$ cat config.mk
export PLATFORM = asap7
export DESIGN_NAME = fetch_sequencer_flat
export DESIGN_NICKNAME = d
export VERILOG_FILES = /design/src/rtl/fetch_sequencer_pkg.sv /design/src/rtl/fetch_sequencer_if.sv /design/src/rtl/fetch_perf_counter.sv /design/src/rtl/fetch_sequencer.sv /design/src/flat_wrapper.sv
export SDC_FILE = /design/constraint.sdc
export NUM_CORES = 1
export LEC_CHECK = 0
export ABC_AREA = 1
export CORE_ASPECT_RATIO = 0.7
export CORE_UTILIZATION = 64
export CORNER = WC
export DETAILED_ROUTE_END_ITERATION = 8
export DONT_BUFFER_PORTS = 1
export HOLD_SLACK_MARGIN = 10.0
export PLACE_DENSITY = 0.91
export SLEW_MARGIN = 20
export SYNTH_ARGS = -nofsm -noshare
export SYNTH_HDL_FRONTEND = slang
export SYNTH_HIERARCHICAL = 1
export SYNTH_MINIMUM_KEEP_SIZE = 0
export SYNTH_SLANG_ARGS = --single-unit
$ cat constraint.sdc
# times in ps, capacitances in fF
create_clock -name clock -period 635 [get_ports clock]
set_clock_uncertainty 20 [all_clocks]
set_input_delay 95.25 -clock clock [delete_from_list [all_inputs] [get_ports clock]]
set_output_delay 95.25 -clock clock [all_outputs]
set_load 1 [all_outputs]
$ cat src/rtl/fetch_sequencer_pkg.sv
// Shared types and constants for the fetch sequencer block.
package fetch_pkg;

  typedef enum logic [1:0] {
    FETCH    = 2'd0,
    ISSUE    = 2'd1,
    REDIRECT = 2'd2
  } fetch_state_t;

  localparam int unsigned INSTR_BYTES      = 4;
  localparam logic [31:0] DEFAULT_RESET_PC = 32'h0000_0000;

  // Branch targets are forced onto a word boundary.
  function automatic logic [31:0] align_word(input logic [31:0] addr);
    return {addr[31:2], 2'b00};
  endfunction

endpackage

$ cat src/rtl/fetch_sequencer_if.sv
// Bus bundle between the fetch sequencer, the PC register, instruction memory and decode.
// FetchCount/StallCount exist only when FETCH_PERF_EN is defined.
interface fetch_sequencer_if;
  logic [31:0] PcOut;
  logic [31:0] PcIn;
  logic        ImemReq;
  logic [31:0] ImemAddr;
  logic        ImemAck;
  logic [31:0] ImemData;
  logic        BranchTaken;
  logic [31:0] BranchTarget;
  logic        Stall;
  logic        InstrValid;
  logic [31:0] Instr;
  logic [31:0] InstrPc;
`ifdef FETCH_PERF_EN
  logic [31:0] FetchCount;
  logic [31:0] StallCount;
`endif

  modport master (
    input  PcOut, ImemAck, ImemData, BranchTaken, BranchTarget, Stall,
`ifdef FETCH_PERF_EN
    output FetchCount, StallCount,
`endif
    output PcIn, ImemReq, ImemAddr, InstrValid, Instr, InstrPc
  );

  modport slave (
    output PcOut, ImemAck, ImemData, BranchTaken, BranchTarget, Stall,
`ifdef FETCH_PERF_EN
    input  FetchCount, StallCount,
`endif
    input  PcIn, ImemReq, ImemAddr, InstrValid, Instr, InstrPc
  );
endinterface

$ cat src/rtl/fetch_perf_counter.sv
// Free-running 32-bit fetch/stall event counters; instantiated only under FETCH_PERF_EN.
module fetch_perf_counter (
  input  logic        clock,
  input  logic        reset,
  input  logic        i_fetch_inc,
  input  logic        i_stall_inc,
  output logic [31:0] o_fetch_count,
  output logic [31:0] o_stall_count
);
  logic [1:0] w_inc;
  assign w_inc = {i_stall_inc, i_fetch_inc};

  generate
    for (genvar gi = 0; gi < 2; gi++) begin : g_cnt
      logic [31:0] r_count;
      always_ff @(posedge clock or posedge reset) begin
        if (reset)
          r_count <= '0;
        else if (w_inc[gi])
          r_count <= r_count + 32'd1;
      end
    end
  endgenerate

  assign o_fetch_count = g_cnt[0].r_count;
  assign o_stall_count = g_cnt[1].r_count;
endmodule

$ cat src/rtl/fetch_sequencer.sv
// Next-PC generation and one-outstanding instruction fetch with decode back-pressure.
// Optional perf counters enabled by defining FETCH_PERF_EN.
module fetch_sequencer
  import fetch_pkg::*;
#(
  parameter logic [31:0] RESET_PC = DEFAULT_RESET_PC
) (
  input logic              clock,
  input logic              reset,
  fetch_sequencer_if.master bus
);
  fetch_state_t r_state;
  logic [31:0]  r_instr;
  logic [31:0]  r_instr_pc;

  logic w_fetch;
  logic w_issue;
  logic w_take_ack;

  assign w_fetch    = (r_state == FETCH);
  assign w_issue    = (r_state == ISSUE);
  assign w_take_ack = w_fetch && bus.ImemAck && !bus.BranchTaken;

  always_ff @(posedge clock or posedge reset) begin
    if (reset) begin
      r_state    <= FETCH;
      r_instr    <= '0;
      r_instr_pc <= '0;
    end else if (bus.BranchTaken) begin
      r_state <= REDIRECT;
    end else begin
      case (r_state)
        FETCH: begin
          if (bus.ImemAck) begin
            r_instr    <= bus.ImemData;
            r_instr_pc <= bus.PcOut;
            r_state    <= ISSUE;
          end
        end
        ISSUE: begin
          if (!bus.Stall)
            r_state <= FETCH;
        end
        default: r_state <= FETCH;
      endcase
    end
  end

  // Reset forces the PC register to load RESET_PC and suppresses the request.
  always_comb begin
    if (reset)
      bus.PcIn = RESET_PC;
    else if (bus.BranchTaken)
      bus.PcIn = align_word(bus.BranchTarget);
    else if (w_take_ack)
      bus.PcIn = bus.PcOut + 32'(INSTR_BYTES);
    else
      bus.PcIn = bus.PcOut;
  end

  assign bus.ImemReq    = w_fetch && !reset;
  assign bus.ImemAddr   = bus.PcOut;
  assign bus.InstrValid = w_issue;
  assign bus.Instr      = r_instr;
  assign bus.InstrPc    = r_instr_pc;

`ifdef FETCH_PERF_EN
  logic w_fetch_inc;
  logic w_stall_inc;

  assign w_fetch_inc = w_issue && !bus.Stall && !bus.BranchTaken;
  assign w_stall_inc = !bus.BranchTaken &&
                       ((w_issue && bus.Stall) || (w_fetch && !bus.ImemAck));

  fetch_perf_counter u_perf (
    .clock         (clock),
    .reset         (reset),
    .i_fetch_inc   (w_fetch_inc),
    .i_stall_inc   (w_stall_inc),
    .o_fetch_count (bus.FetchCount),
    .o_stall_count (bus.StallCount)
  );
`endif
endmodule

$ cat src/flat_wrapper.sv
// flat-port wrapper written by rule: the top's interface ports become plain ports
module fetch_sequencer_flat import fetch_pkg::*;
#(
  parameter logic [31:0] RESET_PC = DEFAULT_RESET_PC
)
  (clock, reset, bus_PcOut, bus_ImemAck, bus_ImemData, bus_BranchTaken, bus_BranchTarget, bus_Stall, bus_PcIn, bus_ImemReq, bus_ImemAddr, bus_InstrValid, bus_Instr, bus_InstrPc);
  fetch_sequencer_if bus_i ();
  input logic clock;
  input logic reset;
  input wire logic [$bits(bus_i.PcOut)-1:0] bus_PcOut;
  input wire logic [$bits(bus_i.ImemAck)-1:0] bus_ImemAck;
  input wire logic [$bits(bus_i.ImemData)-1:0] bus_ImemData;
  input wire logic [$bits(bus_i.BranchTaken)-1:0] bus_BranchTaken;
  input wire logic [$bits(bus_i.BranchTarget)-1:0] bus_BranchTarget;
  input wire logic [$bits(bus_i.Stall)-1:0] bus_Stall;
  output wire logic [$bits(bus_i.PcIn)-1:0] bus_PcIn;
  output wire logic [$bits(bus_i.ImemReq)-1:0] bus_ImemReq;
  output wire logic [$bits(bus_i.ImemAddr)-1:0] bus_ImemAddr;
  output wire logic [$bits(bus_i.InstrValid)-1:0] bus_InstrValid;
  output wire logic [$bits(bus_i.Instr)-1:0] bus_Instr;
  output wire logic [$bits(bus_i.InstrPc)-1:0] bus_InstrPc;
  assign bus_i.PcOut = bus_PcOut;
  assign bus_i.ImemAck = bus_ImemAck;
  assign bus_i.ImemData = bus_ImemData;
  assign bus_i.BranchTaken = bus_BranchTaken;
  assign bus_i.BranchTarget = bus_BranchTarget;
  assign bus_i.Stall = bus_Stall;
  assign bus_PcIn = bus_i.PcIn;
  assign bus_ImemReq = bus_i.ImemReq;
  assign bus_ImemAddr = bus_i.ImemAddr;
  assign bus_InstrValid = bus_i.InstrValid;
  assign bus_Instr = bus_i.Instr;
  assign bus_InstrPc = bus_i.InstrPc;
  fetch_sequencer #(.RESET_PC(RESET_PC)) u_core (.clock(clock), .reset(reset), .bus(bus_i));
endmodule
# Word level (Yosys, flattened, before mapping)
# Cells that the tools add are included.
# op_classes
reduce_logical,8
bitwise_logic,1
n_mux,7
add_sub_neg,1
eq_ne,3
# op_table
operator,count
32-bit 2-to-1 mux,3
"32-bit by 3-bit adder with 32-bit output, second input constant",1
2-bit 2-to-1 mux,3
"3-bit != test, second input constant",2
2-bit one-hot mux with 2 select lines,1
1-bit logical AND,3
3-bit AND reduction,1
"2-bit by 1-bit == test with 1-bit output, second input constant",1
1-bit zero test,2
2-bit zero test,1
2-bit AND reduction,1
1-bit NOT,1
# totals
output_inout_bits,130
elab_cells,23
in_bits,101
ff_bits,66

# Longest topological paths before layout
# Gate-level depths: netlist (run 1).
# depth
depth_word,6
depth_mapped,10

# Least setup slack after synthesis (run 1)
# No wires, ideal clock.
# synth_path
kind,input -> output
from,input reset
to,output bus_PcIn[20]
setup_slack_ps,85.7
arrival_ps,434.0
n_path_buf,1
required_time_ps,519.8
cell_stages,4
cell_sequence,INVx1 > BUFx2 > OAI21x1 > AOI21x1
# synth_via
elab_chain_cells,1
# synth_lines
item,line,text
"start, declared",flat_wrapper.sv:9,input logic reset;
32-bit 2-to-1 mux,fetch_sequencer.sv:51,if (reset)
"end, declared",flat_wrapper.sv:16,output wire logic [$bits(bus_i.PcIn)-1:0] bus_PcIn;
# Every way passes these cells.

# Worst setup path in the final report (run 1)
# layout_path
from,register u_core.r_state[0]
to,output bus_PcIn[2]
# layout_via
elab_chain_cells,6
# layout_lines
item,line,text
"start, declared",fetch_sequencer.sv:12,fetch_state_t r_state;
"start signal, assigned",fetch_sequencer.sv:26,r_state <= FETCH;
"start signal, assigned",fetch_sequencer.sv:30,r_state <= REDIRECT;
"start signal, assigned",fetch_sequencer.sv:37,r_state <= ISSUE;
2-bit zero test,fetch_sequencer.sv:20,assign w_fetch = (r_state == FETCH);
1-bit logical AND (2 in series),fetch_sequencer.sv:22,assign w_take_ack = w_fetch && bus.ImemAck && !bus.BranchTaken;
32-bit 2-to-1 mux,fetch_sequencer.sv:55,else if (w_take_ack)
32-bit 2-to-1 mux,fetch_sequencer.sv:53,else if (bus.BranchTaken)
32-bit 2-to-1 mux,fetch_sequencer.sv:51,
# Every way passes these cells.

==> results of run 1 <==
flip-flops by register name, indices dropped and copies added, names as in the netlist:
name,cells
u_core/r_state,2
u_core/bus.InstrPc,32
u_core/bus.Instr,32
worst paths after layout:
| check | slack [ps] | end | cells past startpoint |
|---|---|---|---|
| worst min-delay path | 17 | u_core/r_state[0]$_DFFE_PP0P_ | 2 |
| worst max-delay path | 26 | bus_PcIn[2] | 5 |
| min in group asynchronous | 21 | u_core/bus.InstrPc[2]$_DFFE_PP0P_ | 2 |
| worst min register to register | 93 | u_core/bus.InstrPc[11]$_DFFE_PP0P_ | 2 |
| worst max register to register | 144 | u_core/bus.Instr[6]$_DFFE_PP0P_ | 6 |
| max in group asynchronous | 367 | u_core/bus.InstrPc[15]$_DFFE_PP0P_ | 3 |
cell usage after synthesis (8+ instances only):
cell type	number	area, um^2
AO21x1	67	5.86
BUFx2	49	3.57
NAND3x1	13	2.08
XOR2x2	11	1.76
AND3x1	8	0.700
AOI21x1	18	2.10
OAI21x1	18	2.10
NOR2x1	98	8.57
AND2x2	9	0.787
OA21x2	22	2.25
DFFASRHQNx1	66	25.0
NAND2x1	55	4.81
INVx1	95	4.16
timing repair:
| action | CTS | global route |
|---|---|---|
| gates resized for setup | 0 | 2 |
| endpoints found under the hold margin | 91 | 14 |
| hold buffers | 116 | 14 |
| setup buffers | 0 | 0 |
| endpoints found under the setup margin | 0 | 1 |
worst max-delay path, stage by stage, from the launching register on:
cell         delay [ps]
DFFASRHQNx1         107
NAND2x1              48
NOR2x2               59
BUFx4f               76
XOR2x2               63
OA21x2               39
layer usage:
layer	routed length, um	part of all wire [%]	vias to the layer above	GRT usage (%)
M1	-	-	1958	-
M2	576	31	2808	30.8
M3	826	45	628	28.6
M4	333	18	138	7.15
M5	95	5.2	0	3.90
M6	0	0	0	0
M7	0	0	-	0
power by group through the flow:
stage / Sequential, mW / Combinational (mW) / Clock (mW)
3_3_place_gp: 0.119 / 0.0665 / 0
4_1_cts: 0.117 / 0.0877 / 0.0696
5_1_grt: 0.119 / 0.0957 / 0.0732
2_1_floorplan: 0.118 / 0.0654 / 0
6_report: 0.118 / 0.0913 / 0.0692
3_5_place_dp: 0.119 / 0.0676 / 0
cells by family (layout without fill, tap and decap cells):
kind of cell    Yosys count  after routing  synth area share [%]
xor+xnor                 17             17                  4.01
buf+inv                 154            249                  12.5
simple gates            202            202                  28.7
flops                    66             66                  36.4
compound gates          128            128                  18.4
other cells               1             66                0.0636
final cells by class:
class                      instances  area [um^2]
multi-input combinational        347         35.2
inverter                          97         4.33
clock inverter                     6        0.802
tap                               62         1.81
timing repair buffer             136         10.0
clock buffer                      10         1.12
tie                               66         2.89
sequential                        66         25.0
fill                             468         22.4
layout by cell type, fill, tap and decap left out, types with 4 or more instances in the layout:
cell,netlist,layout
AND2x2,9,9
INVx1,95,94
NAND2x1,55,55
DFFASRHQNx1,66,66
OA21x2,22,22
TIEHIx1,1,66
AOI21x1,18,18
NAND3x1,13,13
BUFx2,49,134
AND3x1,8,8
NOR3x1,5,5
OAI21x1,18,18
AO21x1,67,67
BUFx4,0,9
XOR2x2,11,11
XNOR2x2,4,4
NOR2x1,98,98
==> impl_metrics.tcl, run 1 <==
set metrics [dict create \
    ys.flop_type "DFFASRHQNx1" \
    core_um2 104 \
    grt_pass1_wl_um 2740 \
    crit_fanout 35 \
    pre_cts_ws_ps 118 \
    fin_tns_setup_ps 0 \
    finalInstanceArea_um2 81.1 \
    cts_sinks 66 \
    cts_buffers 9 \
    worstSetupPathType "reg -> out" \
    wl_per_cell_um 2.32 \
    power.leakage_nw 710 \
    worst_ep_arrival_time_ps 494 \
    dpl_cell_area_um2 69.7 \
    fmax_mhz 1640 \
    fp.dieW_um 14.4 \
    first_iter_violations 182 \
    ant_nets 0 \
    area_growth_pct 17.9 \
    final_cells 790 \
    min_path_type "in -> reg" \
    dpl.cell_count 644 \
    hpwl_um 1230 \
    slew_viol_final 0 \
    avgSynthCellArea_um2 0.121 \
    grt_use_total_pct 14.3 \
    htreeDepth 3 \
    switching_share_pct 35.1 \
    finalCritPeriodShare_pct 95.9 \
    startpoint_type "flop" \
    die_h_um 10.7 \
    drive_gt1_share_pct 29.1 \
    place_congestion 0.608 \
    final_nets 824 \
    synth-seq-area-share_pct 36.4 \
    num_rows 31 \
    postLayoutSetupSlackWorst_ps 25.8 \
    ios 231 \
    crit_path_start "u_core/r_state[0]$_DFFE_PP0P_" \
    clk_pin_slew_ps 36 \
    min_period_ps 609 \
    tightest_slew_ps 208 \
    power.share.clock_pct 24.9 \
    rsz0062_at_grt "false" \
    overflow 0 \
    vias_per_cell 7.00 \
    endpoint_kind "primary output" \
    initial_core_util_pct 66.5 \
    synthCells 568 \
    hold_path.startpoint "bus_BranchTaken" \
    pwr-share-comb_pct 32.8 \
    final_core_util_pct 78.4 \
    clock-root-buffer "BUFx4" \
    hold_slack_ps 17.4 \
    clkLatencyLatePin_ps 91 \
    hold_violations 0 \
    cts_max_path_buffers 2 \
    dieArea_um2 154 \
    vias 5532 \
    reg2reg_from "u_core/r_state[0]$_DFFE_PP0P_" \
    setup_viol 0 \
    power.switching_mw 0.0977 \
    grt_max_degree 65 \
    p_per_area_mw_per_mm2 3430 \
    cts_tree "done" \
    num_antenna_cells 0 \
    drt_wl_total_um 1830 \
    cp.required_ps 520 \
    seqPwrFrac_pct 42.4 \
    power.total_mw 0.278 \
    route.detailed.drc 0 \
    status "finished, final reports clean" \
    grt_pass1_vias 5233 \
    slew_headroom_pct 34.8 \
    ys_ff_latch 66 \
    async_reset_ff_share_pct 100 \
    io_buffers 0 \
    yosysWarnings 33 \
    ir_worst_vdd_mv 1.20 \
    synth_cell_types 30 \
    cap_violations 0 \
    netlist_area_um2 68.8 \
    intPower_mw 0.180 \
    firstDrtPassIters 4 \
]
(Power assumes the default switching activity.)
==> inputs of run 2 (changes only) <==
MAX_ROUTING_LAYER = M5   (was not set)
PLACE_DENSITY = 0.94   (was 0.91)
==> impl_metrics.tcl, run 2 (synthesis results as in run 1) <==
set metrics [dict create \
    status "finished, final reports clean" \
    layout_common_cells "BUFx2 (135), NOR2x1 (98), INVx1 (94)" \
    rr_endpoint "u_core/bus.InstrPc[26]$_DFFE_PP0P_" \
    critPathTopFamily "simple AND/OR/NAND/NOR gates" \
    final_nets 824 \
    cp.buffers_inverters 2 \
    crit_path_start "u_core/r_state[0]$_DFFE_PP0P_" \
    slew_viol_final 0 \
    area_growth_pct 17.9 \
    core_um2 104 \
    setup_viol 0 \
    overflow 0 \
    slew_headroom_pct 23.5 \
    num_rows 31 \
    first_iter_violations 123 \
    p_per_area_mw_per_mm2 3450 \
    grt_pass1_wl_um 2690 \
    firstDrtPassIters 4 \
    cap_violations 0 \
    place_congestion 0.693 \
    ant_nets 0 \
    drive_gt1_share_pct 29.1 \
    fmax_mhz 1610 \
    hold_violations 0 \
    htreeDepth 3 \
    endpoint_kind "primary output" \
    power.total_mw 0.280 \
    min_path_type "in -> reg" \
    ios 231 \
    postLayoutSetupSlackWorst_ps 14.9 \
    clkLatencyLatePin_ps 93 \
    crit_fanout 10 \
    wl_per_cell_um 2.26 \
    m2Wirelength_um 583 \
    cp_cell_sequence "NAND2x1 > NOR2x2 > INVx1 > NOR2x1 > NAND2x1 > NOR2x1 > INVx2 > NAND2x1 > AOI21x1" \
    pre_cts_ws_ps 127 \
    vias_per_cell 6.94 \
    path_depth 9 \
    multi_input_area_um2 35.2 \
    critPathMostFrequentCell "NAND2x1" \
    worst_ep_arrival_time_ps 505 \
    clock-root-buffer "BUFx4" \
    fp.dieW_um 14.4 \
    final_core_util_pct 78.4 \
    cts_max_path_buffers 2 \
    slowest_delay_ps 109 \
    hpwl_um 1210 \
    ctsResizeCount 0 \
    power.leakage_nw 710 \
    regToRegSetupSlack_ps 112 \
    grt_max_degree 93 \
    seq_area_um2 25.0 \
    cp.required_ps 520 \
    startpoint_type "flop" \
    wl_m4_um 269 \
    r2r_cells 7 \
    finalCritPeriodShare_pct 97.7 \
    rsz0062_at_grt "false" \
    cp_slowest_cell "DFFASRHQNx1" \
    worstSetupPathType "reg -> out" \
    hold_slack_ps 15.9 \
    tightest_slew_ps 245 \
    nFillCells 457 \
    clk_pin_slew_ps 37 \
    io_buffers 0 \
    wl_m3_um 797 \
    num_antenna_cells 0 \
    reg2reg_from "u_core/r_state[0]$_DFFE_PP0P_" \
    grt_pass1_vias 5174 \
    grt_use_total_pct 18.4 \
    route.detailed.drc 0 \
    vias 5485 \
    crit_end "bus_PcIn[30]" \
    ir_worst_vdd_mv 1.27 \
    final_common_cell "BUFx2" \
    drt_wl_total_um 1780 \
    cts_tree "done" \
    min_period_ps 620 \
    cts_buffers 9 \
    fin_tns_setup_ps 0 \
    dieArea_um2 154 \
    cts_sinks 66 \
    die_h_um 10.7 \
    initial_core_util_pct 66.5 \
]
==> run 2: cell count changes in the layout (fill, tap and decap cells not counted) <==
cell	before	now
BUFx6f	0	1
BUFx5	1	0
BUFx2	134	135
BUFx4f	1	0
==> run 2: worst min path at each step <==
stage / start / endpoint / slack, ps / cells after the start
6_report: bus_ImemData[13] / u_core/bus.Instr[13]$_DFFE_PP0P_ / 16 / 2
5_1_grt: bus_ImemData[13] / u_core/bus.Instr[13]$_DFFE_PP0P_ / 11 / 2
4_1_cts: bus_ImemData[0] / u_core/bus.Instr[0]$_DFFE_PP0P_ / 10 / 2
3_5_place_dp: bus_BranchTaken / u_core/r_state[1]$_DFFE_PP0P_ / 58 / 0
3_3_place_gp: bus_BranchTaken / u_core/r_state[1]$_DFFE_PP0P_ / 58 / 0
2_1_floorplan: u_core/bus.InstrPc[2]$_DFFE_PP0P_ / u_core/bus.InstrPc[2]$_DFFE_PP0P_ / 85 / 2
==> run 2: report_power, final <==
group / internal [mW] / switching [mW]
Sequential: 0.104 / 0.0139
Combinational: 0.0477 / 0.0444
Clock: 0.0298 / 0.0394
Total: 0.181 / 0.0976
==> run 2: layout make-up <==
cell class	instances	area share, %
Clock buffer	10	1.38
Clock inverter	6	0.989
Inverter	97	5.34
Multi-Input combinational cell	347	43.3
Sequential cell	66	30.8
Tap cell	62	2.23
Tie cell	66	3.56
Timing Repair Buffer	136	12.3
==> run 2: through the flow <==
stage	instances	cell area, um^2
6_report	790	81.1
4_1_cts	782	80.5
2_1_floorplan	633	71.6
3_3_place_gp	642	69.6
3_5_place_dp	642	69.6
5_1_grt	790	81.1
==> run 2: per-layer routing <==
layer	up-vias	global-route usage, %	share of wire (%)
M1	1957	-	-
M2	2776	30.3	33
M3	601	27.4	45
M4	151	5.97	15
M5	0	5.63	7.4
M6	0	-	0
M7	-	-	0
==> run 2: worst register-to-register path: cells and delay by family (launching register included) <==
kind	cells	stage delay (ps)
AO/OA/AOI/OAI	1	33
buffers and inverters	3	172
flip-flops	1	109
AND/OR/NAND/NOR	3	162
==> run 2: timing repair <==
item                                    4_1_cts  5_1_grt
setup buffers                                 0        1
hold buffers                                124        7
endpoints found under the hold margin       109        7
endpoints found under the setup margin        0        2
